## src/rtl/cmp_pkg.sv

```systemverilog
// Shared types for the comparator stream tracker: FSM states and one-hot result.
// Latency: n/a (types and a pure decode function only).
// Backpressure: n/a.
package cmp_pkg;

  typedef enum logic [1:0] {
    IDLE = 2'd0,
    EVAL = 2'd1,
    HOLD = 2'd2
  } state_t;

  typedef struct packed {
    logic gt;
    logic lt;
    logic eq;
  } cmp_res_t;

  // Bit 0 of the ripple outputs carries the full-width decision.
  function automatic cmp_res_t decode_res(input logic g0, input logic l0);
    cmp_res_t r;
    r.gt = g0 & ~l0;
    r.lt = l0 & ~g0;
    r.eq = ~g0 & ~l0;
    return r;
  endfunction

endpackage

```

## src/rtl/comparator.sv

```systemverilog
// Ripple magnitude comparator, MSB to LSB; tap i decides on bits N-1..i.
// Latency: combinational.
// Backpressure: none.
module comparator #(
  parameter int N = 4
) (
  input  logic [N-1:0] a,
  input  logic [N-1:0] b,
  output logic [N-1:0] gout,
  output logic [N-1:0] lout
);

  // Once a higher bit has decided greater/less, lower bits cannot change it.
  always_comb begin : ripple
    logic g, l, gn, ln;
    gout = '0;
    lout = '0;
    g    = 1'b0;
    l    = 1'b0;
    for (int i = N - 1; i >= 0; i--) begin
      gn      = g | (~l & a[i] & ~b[i]);
      ln      = l | (~g & ~a[i] & b[i]);
      g       = gn;
      l       = ln;
      gout[i] = g;
      lout[i] = l;
    end
  end

endmodule

```

## src/rtl/cmp_stream_tracker.sv

```systemverilog
// Registers operand pairs, compares them, presents a one-hot result and keeps outcome/max statistics.
// Latency: pair accepted at edge k is presented (out_valid=1) for sampling at edge k+2; one pair per 3 cycles max.
// Backpressure: holds the result indefinitely while out_ready=0; in_ready is low outside IDLE.
module cmp_stream_tracker
  import cmp_pkg::*;
#(
  parameter int N     = 4,
  parameter int CNT_W = 8
) (
  input  logic             clk,
  input  logic             reset,
  input  logic             clear,
  input  logic             in_valid,
  output logic             in_ready,
  input  logic [N-1:0]     in_a,
  input  logic [N-1:0]     in_b,
  output logic             out_valid,
  input  logic             out_ready,
  output logic             out_gt,
  output logic             out_lt,
  output logic             out_eq,
  output logic [N-1:0]     max_val,
  output logic [CNT_W-1:0] gt_cnt,
  output logic [CNT_W-1:0] lt_cnt,
  output logic [CNT_W-1:0] eq_cnt
);

  localparam logic [CNT_W-1:0] CNT_ONE = CNT_W'(1);
  localparam logic [CNT_W-1:0] CNT_MAX = '1;

  state_t         state_q, state_d;
  logic [N-1:0]   a_q, b_q;
  logic [N-1:0]   gout, lout;
  cmp_res_t       res_now, res_q;
  logic [N-1:0]   larger;
  logic           accept, eval, consume;

  comparator #(.N(N)) u_cmp (
    .a    (a_q),
    .b    (b_q),
    .gout (gout),
    .lout (lout)
  );

  // Only the LSB taps are used; the higher taps are partial decisions.
  wire unused_taps = ^{gout, lout};

  assign res_now = decode_res(gout[0], lout[0]);
  // Larger operand taken from the comparator result rather than a second magnitude compare.
  assign larger  = res_now.lt ? b_q : a_q;

  // Next-state and handshake decode; both ready and valid depend on state only.
  always_comb begin
    state_d   = state_q;
    in_ready  = 1'b0;
    out_valid = 1'b0;
    accept    = 1'b0;
    eval      = 1'b0;
    consume   = 1'b0;
    case (state_q)
      IDLE: begin
        in_ready = 1'b1;
        if (in_valid) begin
          accept  = 1'b1;
          state_d = EVAL;
        end
      end
      EVAL: begin
        eval    = 1'b1;
        state_d = HOLD;
      end
      HOLD: begin
        out_valid = 1'b1;
        if (out_ready) begin
          consume = 1'b1;
          state_d = IDLE;
        end
      end
      default: state_d = IDLE;
    endcase
  end

  // State register.
  always_ff @(posedge clk) begin
    if (reset) state_q <= IDLE;
    else       state_q <= state_d;
  end

  // Operand capture on the input handshake.
  always_ff @(posedge clk) begin
    if (reset) begin
      a_q <= '0;
      b_q <= '0;
    end else if (accept) begin
      a_q <= in_a;
      b_q <= in_b;
    end
  end

  // Result register, loaded in EVAL and held through HOLD.
  always_ff @(posedge clk) begin
    if (reset)     res_q <= '0;
    else if (eval) res_q <= res_now;
  end

  assign out_gt = res_q.gt;
  assign out_lt = res_q.lt;
  assign out_eq = res_q.eq;

  // Statistics: clear beats any same-cycle update; counters saturate.
  always_ff @(posedge clk) begin
    if (reset || clear) begin
      max_val <= '0;
      gt_cnt  <= '0;
      lt_cnt  <= '0;
      eq_cnt  <= '0;
    end else begin
      if (eval && (larger > max_val)) max_val <= larger;
      if (consume) begin
        if (res_q.gt && gt_cnt != CNT_MAX) gt_cnt <= gt_cnt + CNT_ONE;
        if (res_q.lt && lt_cnt != CNT_MAX) lt_cnt <= lt_cnt + CNT_ONE;
        if (res_q.eq && eq_cnt != CNT_MAX) eq_cnt <= eq_cnt + CNT_ONE;
      end
    end
  end

endmodule

```

## config.mk

```make
export PLATFORM = ihp-sg13g2
export DESIGN_NAME = cmp_stream_tracker
export DESIGN_NICKNAME = d
export VERILOG_FILES = /design/src/rtl/cmp_pkg.sv /design/src/rtl/comparator.sv /design/src/rtl/cmp_stream_tracker.sv
export SDC_FILE = /design/constraint.sdc
export NUM_CORES = 1
export LEC_CHECK = 0
export ABC_CLOCK_PERIOD_IN_PS = 2200
export BUFFER_PORTS_ARGS = -buffer_cell sg13g2_buf_4
export CAP_MARGIN = 20
export CORE_UTILIZATION = 40
export CTS_BUF_LIST = sg13g2_buf_16
export DETAILED_ROUTE_END_ITERATION = 16
export HOLD_SLACK_MARGIN = 0.08
export PLACE_DENSITY_LB_ADDON = 0.08
export SLEW_MARGIN = 20
export SYNTH_ARGS = -nofsm -noshare
export SYNTH_HDL_FRONTEND = slang
export SYNTH_SLANG_ARGS = --single-unit
export TNS_END_PERCENT = 5
```

## constraint.sdc

```tcl
create_clock -name clk -period 2.2 [get_ports clk]
set_clock_uncertainty 0.1 [all_clocks]
set_input_delay 0.11 -clock clk [delete_from_list [all_inputs] [get_ports clk]]
set_output_delay 0.11 -clock clk [all_outputs]
set_load 0.01 [all_outputs]
```

==> summary.md, run 1 <==
| Metric | Value |
|---|---|
| Status | `finished, final reports clean` |
| H-tree lvl count | `3` |
| TritonRoute pass-1 iters | `4` |
| Multi-input logic area | `about 1800 µm²` |
| Fin crit share | `around three fifths` |
| R2R cell count | `7` |
| R2r endpoint | `max_val[0]$_SDFFE_PP0P_` |
| Share of the synthesized area in the top cell type | `51.13%` |
| GRT Util Overall | `around 5.6%` |
| Post-layout worst setup margin | `roughly 0.88 ns` |
| Reg2Reg Setup Slack | `slightly below 0.9 ns` |
| WL Metal4 | `approximately 62 µm` |
| CTS root buf | `buf_16` |
| Count leader, synth | `dfrbpq_1` |
| Via density | `about 5.2` |
| Max Root-Sink Buffers | `2` |
| CP Max Fanout | `8` |
| Clock period minus worst slack | `1.320 ns` |
| Post-layout nets | `roughly 370` |
| Worst Setup Start Kind | `flop` |
| RSZ-0062 raised after global routing | `no` |
| Via count | `1865` |
| Ys flop type | `dfrbpq_1` |
| Seq/Total Area, Yosys | `around half` |
| TritonCTS Buffers | `9` |
| Worst slew pin tran | `between 0.2 and 0.3 ns` |
| Worst hold endpoint | `max_val[2]$_SDFFE_PP0P_` |
| # rows | `25` |
| IO buf count | `45` |
| Hold Path Depth | `4` |
| Cell variety after synth | `30` |
| Inst Count DP | `roughly 340` |
| Metal2 WL | `between 3000 and 4000 µm` |
| First-pass GRT wire length | `roughly 12000 µm` |
| GP Congestion | `0.4644` |
| CTS sink cnt | `41` |
| Final count of negative-setup-slack endpoints | `0` |
| Die ar. | `17980 µm²` |
| Initial core utilization | `a little over two fifths` |
| Pin count of the biggest net entering global routing | `9` |
| Metal3 WL post-DR | `approximately 3000 µm` |
| Residual DRC | `0` |
| CTS tree | `done` |
| Static Leakage | `274.3 nW` |
| Vias in the first global route | `between 1500 and 2000` |
| DR WL/cell | `around 19 µm` |
| Max_cap viols | `0` |
| Worst-path clk slew | `0.02 ns` |
| TNS Setup | `0 ns` |
| Max_slew headroom | `between 80% and 90%` |
| Mean Syn Cell Area | `15.78 µm²` |
| Pins over their fanout limit | `0` |
| Worst-case vdd ir drop | `around 0.0034 V` |
| Top post-synthesis cells by area | `dfrbpq_1 51%, nand2_1 6.8%, nor2_1 5.9%` |
| Post-place setup slack | `0.9012 ns` |
| Resize count post-CTS | `0` |
| Die Y | `approximately 130 µm` |
| Min-delay worst type | `in2reg` |
| Final Hold Fails | `0` |
| Area Growth Syn to Fin | `39.31%` |
| Initial antenna violation count | `0` |
| # diodes | `0` |
| Worst Path Arrival | `1.26 ns` |
| Antenna Violating Nets Remaining | `0` |
| Hold Slack | `0.1019 ns` |
| Non-Filler Instances | `361` |
| Hold Crit Start | `clear` |
| Crit Path Category | `reg2reg` |
| Core Region | `9299 µm²` |
| Pwr/cell area | `approximately 370 nW/µm²` |
| Max Freq | `between 700 and 800 MHz` |
| Share of post-route cells with drive strength above 1 | `17.17%` |
| Fill count | `about 510` |
| Half-perimeter wire length after placement | `approximately 5200 µm` |
| Flops & latches, synth | `41` |
| Total gr overflow | `0` |
| Worst-skew pair later-pin latency | `0.16 ns` |
| # Taps | `0` |
| Final WL | `roughly 7000 µm` |
| Yosys top cell by area | `dfrbpq_1` |
| Max-slew violation count | `0` |
| FF-to-FF Start | `a_q[3]$_SDFFE_PP0P_` |
| Cells after Synth | `around 250` |
| IO Count | `between 40 and 50` |
| Post-synth top cells | `41 x dfrbpq_1, 37 x nand2_1, 32 x nor2_1` |
| Flip-flop and latch area | `2009 µm²` |
| Ys Warns | `1` |
| Critical Path RT | `approximately 2.1 ns` |
| Netlist Area Pre-Place | `3928 µm²` |
| Die width | `134.1 µm` |
| Crit end category | `flop` |
| Initial DRC Count | `between 100 and 150` |
[per-stage QoR]
stage	power (W)	cell area (µm²)	util [%]
after global routing	0.002077	5472	58.85
final	0.002009	5472	58.85
after floorplan	0.001115	4218	-
after detailed placement	0.001152	4863	52.29
after CTS	0.002027	5472	58.85
after global placement	0.001151	4863	52.29
[cells in the final DEF, fill, tap and decap left out, types with 2 or more instances in the layout]
cell and count:
a221oi_1 3, a21oi_1 24, tiehi 41, o21ai_1 12
nor2b_1 9, buf_16 9, nor3_1 4, nand2_1 37
xor2_1 10, dfrbpq_1 41, buf_1 7, nand3b_1 3
and2_1 4, or2_1 3, nor2_1 32, a22oi_1 6
nand4_1 2, nor2b_2 2, dlygate4sd3_1 10, buf_4 45
xnor2_1 6, inv_1 14, nand3_1 16, nand2b_1 11
nor3_2 3
[what timing repair did]
action	in CTS	in global routing
hold buffers	10	0
setup buffers	0	0
endpoints found under the hold margin	10	0
[layer usage]
metal	share of wire, %	global-route usage, %	vias to the layer above
Metal1	-	-	1050
Metal4	0.90	0	0
Metal2	56	14.26	799
Metal5	0	0	-
Metal3	43	8.921	16
[power breakdown]
part / internal (W) / switching [W]
registers: 0.00103 / 0.0000108
logic: 0.0000553 / 0.0000590
clock network: 0.000603 / 0.000251
[cell type report]
cell class | instances | share of cell area, %
multi-input combinational | 194 | 33.16
sequential | 41 | 36.70
timing repair buffer | 62 | 15.85
clock inverter | 7 | 0.6963
tie | 41 | 5.438
clock buffer | 9 | 7.460
inverter | 7 | 0.6963
[worst max-delay path, cell delays in order, from the launching register on]
cell      delay [ns]
dfrbpq_1        0.19
buf_1           0.16
nor2b_1         0.23
a22oi_1         0.12
nand4_1         0.08
nand2b_1        0.09
a221oi_1        0.14
nand3b_1        0.09
[sequential cells by signal, summed over array words and instances (netlist names)]
signal	cells
a_q	4
b_q	4
eq_cnt	8
gt_cnt	8
lt_cnt	8
max_val	4
out_eq	1
out_gt	1
out_lt	1
state_q	2
[how the worst max path moves through the flow]
stage	slack (ns)	endpoint	start	cells past startpoint
4_1_cts	0.87	max_val[0]$_SDFFE_PP0P_	a_q[3]$_SDFFE_PP0P_	7
6_report	0.88	max_val[0]$_SDFFE_PP0P_	a_q[3]$_SDFFE_PP0P_	7
2_1_floorplan	1.05	eq_cnt[5]$_SDFFE_PP0P_	state_q[1]$_SDFFE_PP0P_	6
3_5_place_dp	0.90	max_val[0]$_SDFFE_PP0P_	a_q[3]$_SDFFE_PP0P_	7
5_1_grt	0.76	max_val[0]$_SDFFE_PP0P_	a_q[3]$_SDFFE_PP0P_	7
3_3_place_gp	0.94	eq_cnt[5]$_SDFFE_PP0P_	state_q[1]$_SDFFE_PP0P_	6
[kinds of logic (layout without fill, tap and decap cells)]
| family | Yosys count | in the layout | share of synthesized area [%] |
|---|---|---|---|
| other | 1 | 41 | 0.1848 |
| AO/OA/AOI/OAI | 46 | 46 | 11.40 |
| flip-flops | 41 | 41 | 51.13 |
| AND/OR/NAND/NOR | 132 | 132 | 28.87 |
| XOR/XNOR | 16 | 16 | 5.913 |
| buffers and inverters | 13 | 85 | 2.494 |
Power figures use the tool's default switching activity.
==> run 2: changes to the inputs <==
ABC_AREA = 1   (was default)
ABC_CLOCK_PERIOD_IN_PS = 1300   (was 2200)
clock period = 1.3 ns   (was 2.2 ns; I/O delays follow)
==> run 2 against run 1 <==
The run now ends with setup timing unresolved. Count of clock-buffer cells in the layout is the same. First-iteration DRC count down 32%. Sequential cell count did not move. Area after synthesis is 4.4% lower. Highest routed layer unchanged. Largest cell class unchanged. Utilization grew 4.0 points. Register-to-register slack lost 0.96 ns. Die area shrank 3.3%. Critical path depth increased by 6. Combinational power grew to 2.7 times the previous value.
==> summary.md, run 2 <==
| Metric | Value |
|---|---|
| Status | `complete, but fails checks` |
| Failing checks | `setup timing` |
| Hold Slack | `about 0.11 ns` |
| Initial DRC Count | `75` |
| TritonCTS Buffers | `9` |
| Cell variety after synth | `21` |
| CTS sink cnt | `41` |
| Pin count of the biggest net entering global routing | `9` |
| Worst Setup Start Kind | `flop` |
| Yosys top cell by area | `dfrbpq_1` |
| Commonest non-fill, non-tap cell in the layout | `buf_4` |
| Crit Path Category | `reg2reg` |
| CP top delay family | `simple AND/OR/NAND/NOR gates` |
| # Taps | `0` |
| Half-perimeter wire length after placement | `roughly 5300 µm` |
| Cells along the critical path | `inv_4 > nand2_2 > nand2_2 > nand3_1 > nand3_1 > nand2_2 > nand2_1 > o21ai_1 > buf_1 > a21oi_2 > nand2_2 > nand2b_1 > nor2b_1` |
| Share of post-route cells with drive strength above 1 | `between 20% and 30%` |
| Top post-synthesis cells by area | `dfrbpq_1 53%, nor2_1 8.1%, nand2_1 6.2%` |
| Residual DRC | `0` |
| Worst-path clk slew | `about 0.020 ns` |
| Pwr/cell area | `615.0 nW/µm²` |
| Via density | `between 4 and 5` |
| Post-synth top cells | `42 x nor2_1, 41 x dfrbpq_1, 33 x inv_1` |
| Die ar. | `around 17000 µm²` |
| Mean Syn Cell Area | `14.56 µm²` |
| IO Count | `46` |
| Fill count | `a little under 500` |
| Vias in the first global route | `around 2000` |
| H-tree lvl count | `3` |
| Max-slew violation count | `0` |
| Total gr overflow | `0` |
| Flip-flop and latch area | `2016 µm²` |
| GP Congestion | `slightly below 0.5` |
| Final count of negative-setup-slack endpoints | `5` |
| Final Hold Fails | `0` |
| Largest regs | `eq_cnt x8, gt_cnt x8, lt_cnt x8` |
| TritonRoute pass-1 iters | `4` |
| Min-delay worst type | `in2reg` |
| Metal2 WL | `3993 µm` |
| TNS Setup | `-0.3319 ns` |
| # rows | `25` |
| Multi-input logic area | `between 1500 and 2000 µm²` |
| Flops & latches, synth | `41` |
| # diodes | `0` |
| Post-layout nets | `421` |
| Non-Filler Instances | `413` |
| Netlist Area Pre-Place | `3756 µm²` |
| CP dominant cell by count | `nand2_2` |
| Count leader, synth | `nor2_1` |
| Inst Count DP | `380` |
| Area Growth Syn to Fin | `52.56%` |
| Worst slew pin tran | `about 0.17 ns` |
| Ys flop type | `dfrbpq_1` |
| CP Max Fanout | `6` |
| Max_cap viols | `0` |
| Max_slew headroom | `between 90% and 100%` |
| IO buf count | `45` |
| Post-layout worst setup margin | `-0.07964 ns` |
| Antenna Violating Nets Remaining | `0` |
| Final WL | `around 7000 µm` |
| Seq/Total Area, Yosys | `roughly 53%` |
| Die width | `131.9 µm` |
| Max Root-Sink Buffers | `2` |
| First-pass GRT wire length | `11320 µm` |
| Fin crit share | `106.1%` |
| Crit-path slowest cell | `dfrbpq_2` |
| Metal3 WL post-DR | `about 3000 µm` |
| Most frequent cells in the layout | `45 x buf_4, 44 x buf_1, 41 x tiehi` |
| CTS tree | `done` |
| Worst-case vdd ir drop | `around 0.0093 V` |
| Share of the synthesized area in the top cell type | `roughly 53%` |
| WL Metal4 | `15 µm` |
| Slowest cell delay on critical path | `around 0.19 ns` |
| Core Region | `about 9100 µm²` |
| WP buf/inv | `2` |
| Die Y | `around 130 µm` |
| Via count | `about 1900` |
| Clock period minus worst slack | `around 1.4 ns` |
| Static Leakage | `around 250 nW` |
| GRT Util Overall | `a little under 6%` |
| Max Freq | `around 720 MHz` |
| CTS root buf | `buf_16` |
| Cells after Synth | `258` |
| Initial antenna violation count | `0` |
| Ys Warns | `1` |
| Critical Path RT | `approximately 1.2 ns` |
| Pins over their fanout limit | `0` |
| RSZ-0062 raised after global routing | `yes` |
| Initial core utilization | `between 40% and 50%` |
| Worst-skew pair later-pin latency | `roughly 0.16 ns` |
| DR WL/cell | `approximately 17 µm` |
| Worst Path Arrival | `approximately 1.3 ns` |
| Crit end category | `flop` |
## run 2: cell count changes after synthesis, sizes merged, moves of 6 or more
cell and change:
nor2b +7, inv +29, nand2b -10, xnor2 -6
xor2 -10, nor3 +13, nor2 +12
## run 2: final cells by class
class                      count  share of cell area, %
multi-input combinational    177                  27.80
inverter                      36                  3.610
tie                           41                  5.193
sequential                    41                  35.18
clock buffer                   9                  7.125
clock inverter                 7                 0.6650
timing repair buffer         102                  20.42
## run 2: kinds of logic (layout without fill, tap and decap cells)
group | Yosys count | after routing | synth area share (%)
flops | 41 | 41 | 53.48
simple gates | 144 | 144 | 31.98
compound gates | 33 | 33 | 8.308
buf+inv | 39 | 154 | 6.039
other cells | 1 | 41 | 0.1932
## run 2: where the power goes
group          total (W)  internal, W  switching (W)
logic           0.000305     0.000146       0.000159
registers        0.00177      0.00176      0.0000164
clock network    0.00145      0.00102       0.000424
## run 2: per-layer routing
metal / GRT usage [%] / vias to the layer above / share of wire, %
Metal2: 14.75 / 770 / 57
Metal1: - / 1117 / -
Metal3: 9.228 / 4 / 43
Metal4: 0 / 0 / 0.22
Metal5: 0 / - / 0
## run 2: through the flow
step                      setup WS (ns)  instance area, µm²  total power (W)  util, %
final                          -0.07964                5730         0.003524    62.85
after global routing            -0.2297                5730         0.003639    62.85
after CTS                      -0.06845                5641         0.003537    61.87
after detailed placement       -0.08549                4970         0.002044    54.51
after global placement         -0.05434                4970         0.002041    54.51
after floorplan                0.001912                4046         0.001936        -
## run 2: worst reg2reg max path, stage by stage (launching register included)
cell,delay [ns]
dfrbpq_2,0.19
inv_4,0.03
nand2_2,0.05
nand2_2,0.05
nand3_1,0.10
nand3_1,0.09
nand2_2,0.11
nand2_1,0.06
o21ai_1,0.08
buf_1,0.09
a21oi_2,0.11
nand2_2,0.09
nand2b_1,0.04
nor2b_1,0.08
## run 2: final timing paths
| path | cells past startpoint | from | end | slack [ns] |
|---|---|---|---|---|
| max reg2reg | 13 | b_q[3]$_SDFFE_PP0P_ | max_val[2]$_SDFFE_PP0P_ | -0.08 |
| min reg2reg | 2 | a_q[0]$_SDFFE_PP0P_ | a_q[0]$_SDFFE_PP0P_ | 0.21 |
| max | 13 | b_q[3]$_SDFFE_PP0P_ | max_val[2]$_SDFFE_PP0P_ | -0.08 |
| min | 4 | clear | lt_cnt[4]$_SDFFE_PP0P_ | 0.11 |
## run 2: what timing repair did
action / CTS / global route
setup endpoints to repair: 5 / 24
resized for setup: 7 / 18
hold endpoints to repair: 13 / 0
setup buffers: 4 / 2
hold buffers: 11 / 0
gates cloned: 0 / 0
pin swaps: 8 / 10
==> run 3: changes to the inputs <==
ABC_CLOCK_PERIOD_IN_PS = 1800   (was 1300)
clock period = 1.8 ns   (was 1.3 ns; I/O delays follow)
==> run 3 against run 2 <==
The run now ends clean. Cell count decreased by 9.9%. Non-clock buffer count is 41 lower. Clock power down 28%. Routed wire length is 8.8% lower. Utilization shrank 4.3 points. Critical path type unchanged. Critical endpoint unchanged. Largest cell class unchanged. Highest routed layer unchanged.
==> summary.md, run 3 (synthesized netlist as in run 2, its figures left out) <==
| Metric | Value |
|---|---|
| Largest regs | `eq_cnt x8, gt_cnt x8, lt_cnt x8` |
| Metal2 Usage GRT | `13.64%` |
| Die width | `roughly 130 µm` |
| # Taps | `0` |
| Inst Count DP | `about 350` |
| CTS sink cnt | `41` |
| CP top delay family | `simple AND/OR/NAND/NOR gates` |
| Die Y | `between 100 and 150 µm` |
| Via count | `1763` |
| Vias in the first global route | `1872` |
| Die ar. | `roughly 17000 µm²` |
| Total gr overflow | `0` |
| Gr busiest metal | `Metal2` |
| Commonest non-fill, non-tap cell in the layout | `buf_4` |
| Final WL | `6357 µm` |
| CTS root buf | `buf_16` |
| Clock period minus worst slack | `~1.4 ns` |
| Worst Setup SP | `b_q[3]$_SDFFE_PP0P_` |
| # rows | `25` |
| Worst Setup Start Kind | `flop` |
| Max Root-Sink Buffers | `2` |
| Share of post-route cells with drive strength above 1 | `19.62%` |
| Final count of negative-setup-slack endpoints | `0` |
| Static Leakage | `269.8 nW` |
| Crit Path Category | `reg2reg` |
| Internal power | `0.002083 W` |
| Worst-path clk slew | `roughly 0.02 ns` |
| FF-to-FF Start | `b_q[3]$_SDFFE_PP0P_` |
| Worst Setup EP | `max_val[2]$_SDFFE_PP0P_` |
| Max_cap viols | `0` |
| Initial antenna violation count | `0` |
| NetSw | `roughly 0.0004 W` |
| H-tree lvl count | `3` |
| Resize count post-CTS | `0` |
| R2R cell count | `13` |
| Worst Path Arrival | `approximately 1.4 ns` |
| Max_slew headroom | `89.15%` |
| Status | `finished, final reports clean` |
| Sequential power share | `51.3%` |
| TritonCTS Buffers | `9` |
| Core Region | `just over 9000 µm²` |
| Crit-path slowest cell | `dfrbpq_1` |
| Max-slew violation count | `0` |
| WP buf/inv | `1` |
| RSZ-0062 raised after global routing | `no` |
| Crit end category | `flop` |
| Via density | `between 4 and 5` |
| Clock power share | `between 40% and 50%` |
| Initial DRC Count | `79` |
| Final Core Density | `about three fifths` |
| Hold Slack | `about 0.12 ns` |
| Area Growth Syn to Fin | `42.22%` |
| Sw Share | `about 16%` |
| Max Freq | `~700 MHz` |
| Worst path depth | `13` |
| Min-delay worst type | `in2reg` |
| Comb pwr share | `7.1%` |
| DR WL/cell | `17.09 µm` |
| IO buf count | `45` |
| TNS Setup | `0 ns` |
| Slowest cell delay on critical path | `approximately 0.2 ns` |
| R2r endpoint | `max_val[2]$_SDFFE_PP0P_` |
| Worst-case vdd ir drop | `0.005646 V` |
| Residual DRC | `0` |
| Antenna Violating Nets Remaining | `0` |
| Pins over their fanout limit | `0` |
| Half-perimeter wire length after placement | `just over 5000 µm` |
| Worst-skew pair later-pin latency | `about 0.16 ns` |
| Non-Filler Instances | `372` |
| Post-layout nets | `380` |
| Most frequent cells in the layout | `45 x buf_4, 42 x nor2_1, 41 x dfrbpq_1, 41 x tiehi, 40 x inv_1` |
| Postcts setup bufs | `0` |
| Reg2Reg Setup Slack | `0.37 ns` |
| Metal4 track demand over resource | `0%` |
| Fin crit share | `79.72%` |
| Pwr/cell area | `between 400 and 500 nW/µm²` |
| GP Congestion | `a little under 0.5` |
| Worst slew pin tran | `between 0.2 and 0.3 ns` |
| Pin count of the biggest net entering global routing | `9` |
| Cells along the critical path | `inv_4 > nand2_2 > nand2_1 > nand3_1 > nand3_1 > nand2_2 > o21ai_1 > nor2_1 > nor2_2 > nand2_2 > nand2_2 > nand2b_1 > nor2b_1` |
| IO Count | `46` |
| CP Max Fanout | `6` |
| Critical Path RT | `1.74 ns` |
| CTS tree | `done` |
| # diodes | `0` |
| CP dominant cell by count | `nand2_2` |
| GR Layer Usage Metal3 | `around 8.5%` |
| GRT Util Overall | `roughly 5.4%` |
| Initial core utilization | `41.19%` |
| TritonRoute pass-1 iters | `4` |
| First-pass GRT wire length | `~11000 µm` |
| Final Hold Fails | `0` |
[run 3: cell count changes in the layout (fill, tap and decap cells not counted), moves of 5 or more]
cell     before  now
nor2_2        8    3
buf_1        44    4
nand2_2      17   10
nand2_1      25   32
nor2_1       37   42
[run 3: worst min path at each step]
stage	start	depth (start not counted)	to
floorplan	reset	1	state_q[1]$_SDFFE_PP0P_
global placement	reset	2	state_q[1]$_SDFFE_PP0P_
detailed placement	reset	2	state_q[1]$_SDFFE_PP0P_
CTS	clear	4	max_val[1]$_SDFFE_PP0P_
global route	clear	4	gt_cnt[0]$_SDFFE_PP0P_
finish	clear	4	max_val[1]$_SDFFE_PP0P_
[run 3: worst min-delay path, cell delays in order]
cell and delay (ns):
buf_4 0.07, nor2_1 0.09, nand2_1 0.06, nor2b_1 0.03
[run 3: area by class of cell]
type,instances,area (µm²)
fill,512,3776
sequential,41,2009
timing repair buffer,61,870.9
multi-input combinational,177,1513
clock buffer,9,408.2
inverter,36,205.0
clock inverter,7,38.10
tie,41,297.6
[run 3: layer usage]
layer / wire length [µm] / vias to the layer above
Metal2: 3456 / 726
Metal5: 0 / -
Metal1: - / 1032
Metal3: 2877 / 5
Metal4: 22 / 0
[run 3: through the flow]
stage,cell area (µm²),setup slack [ns],total power [W]
6_report,5342,0.3650,0.002494
5_1_grt,5342,0.2055,0.002575
4_1_cts,5342,0.3572,0.002518
3_5_place_dp,4716,0.3661,0.001452
3_3_place_gp,4716,0.3970,0.001451
2_1_floorplan,4046,0.5019,0.001398
[run 3: what timing repair did]
| action | in CTS | in global routing |
|---|---|---|
| hold buffers | 11 | 0 |
| endpoints found under the hold margin | 13 | 0 |
| endpoints found under the setup margin | 0 | 0 |
[run 3: power by group through the flow]
stage	Combinational (W)	Sequential [W]	Clock, W
6_report	0.000178	0.00128	0.00104
2_1_floorplan	0.000111	0.00129	0
5_1_grt	0.000201	0.00128	0.00109
3_5_place_dp	0.000163	0.00129	0
3_3_place_gp	0.000162	0.00129	0
4_1_cts	0.000178	0.00128	0.00106
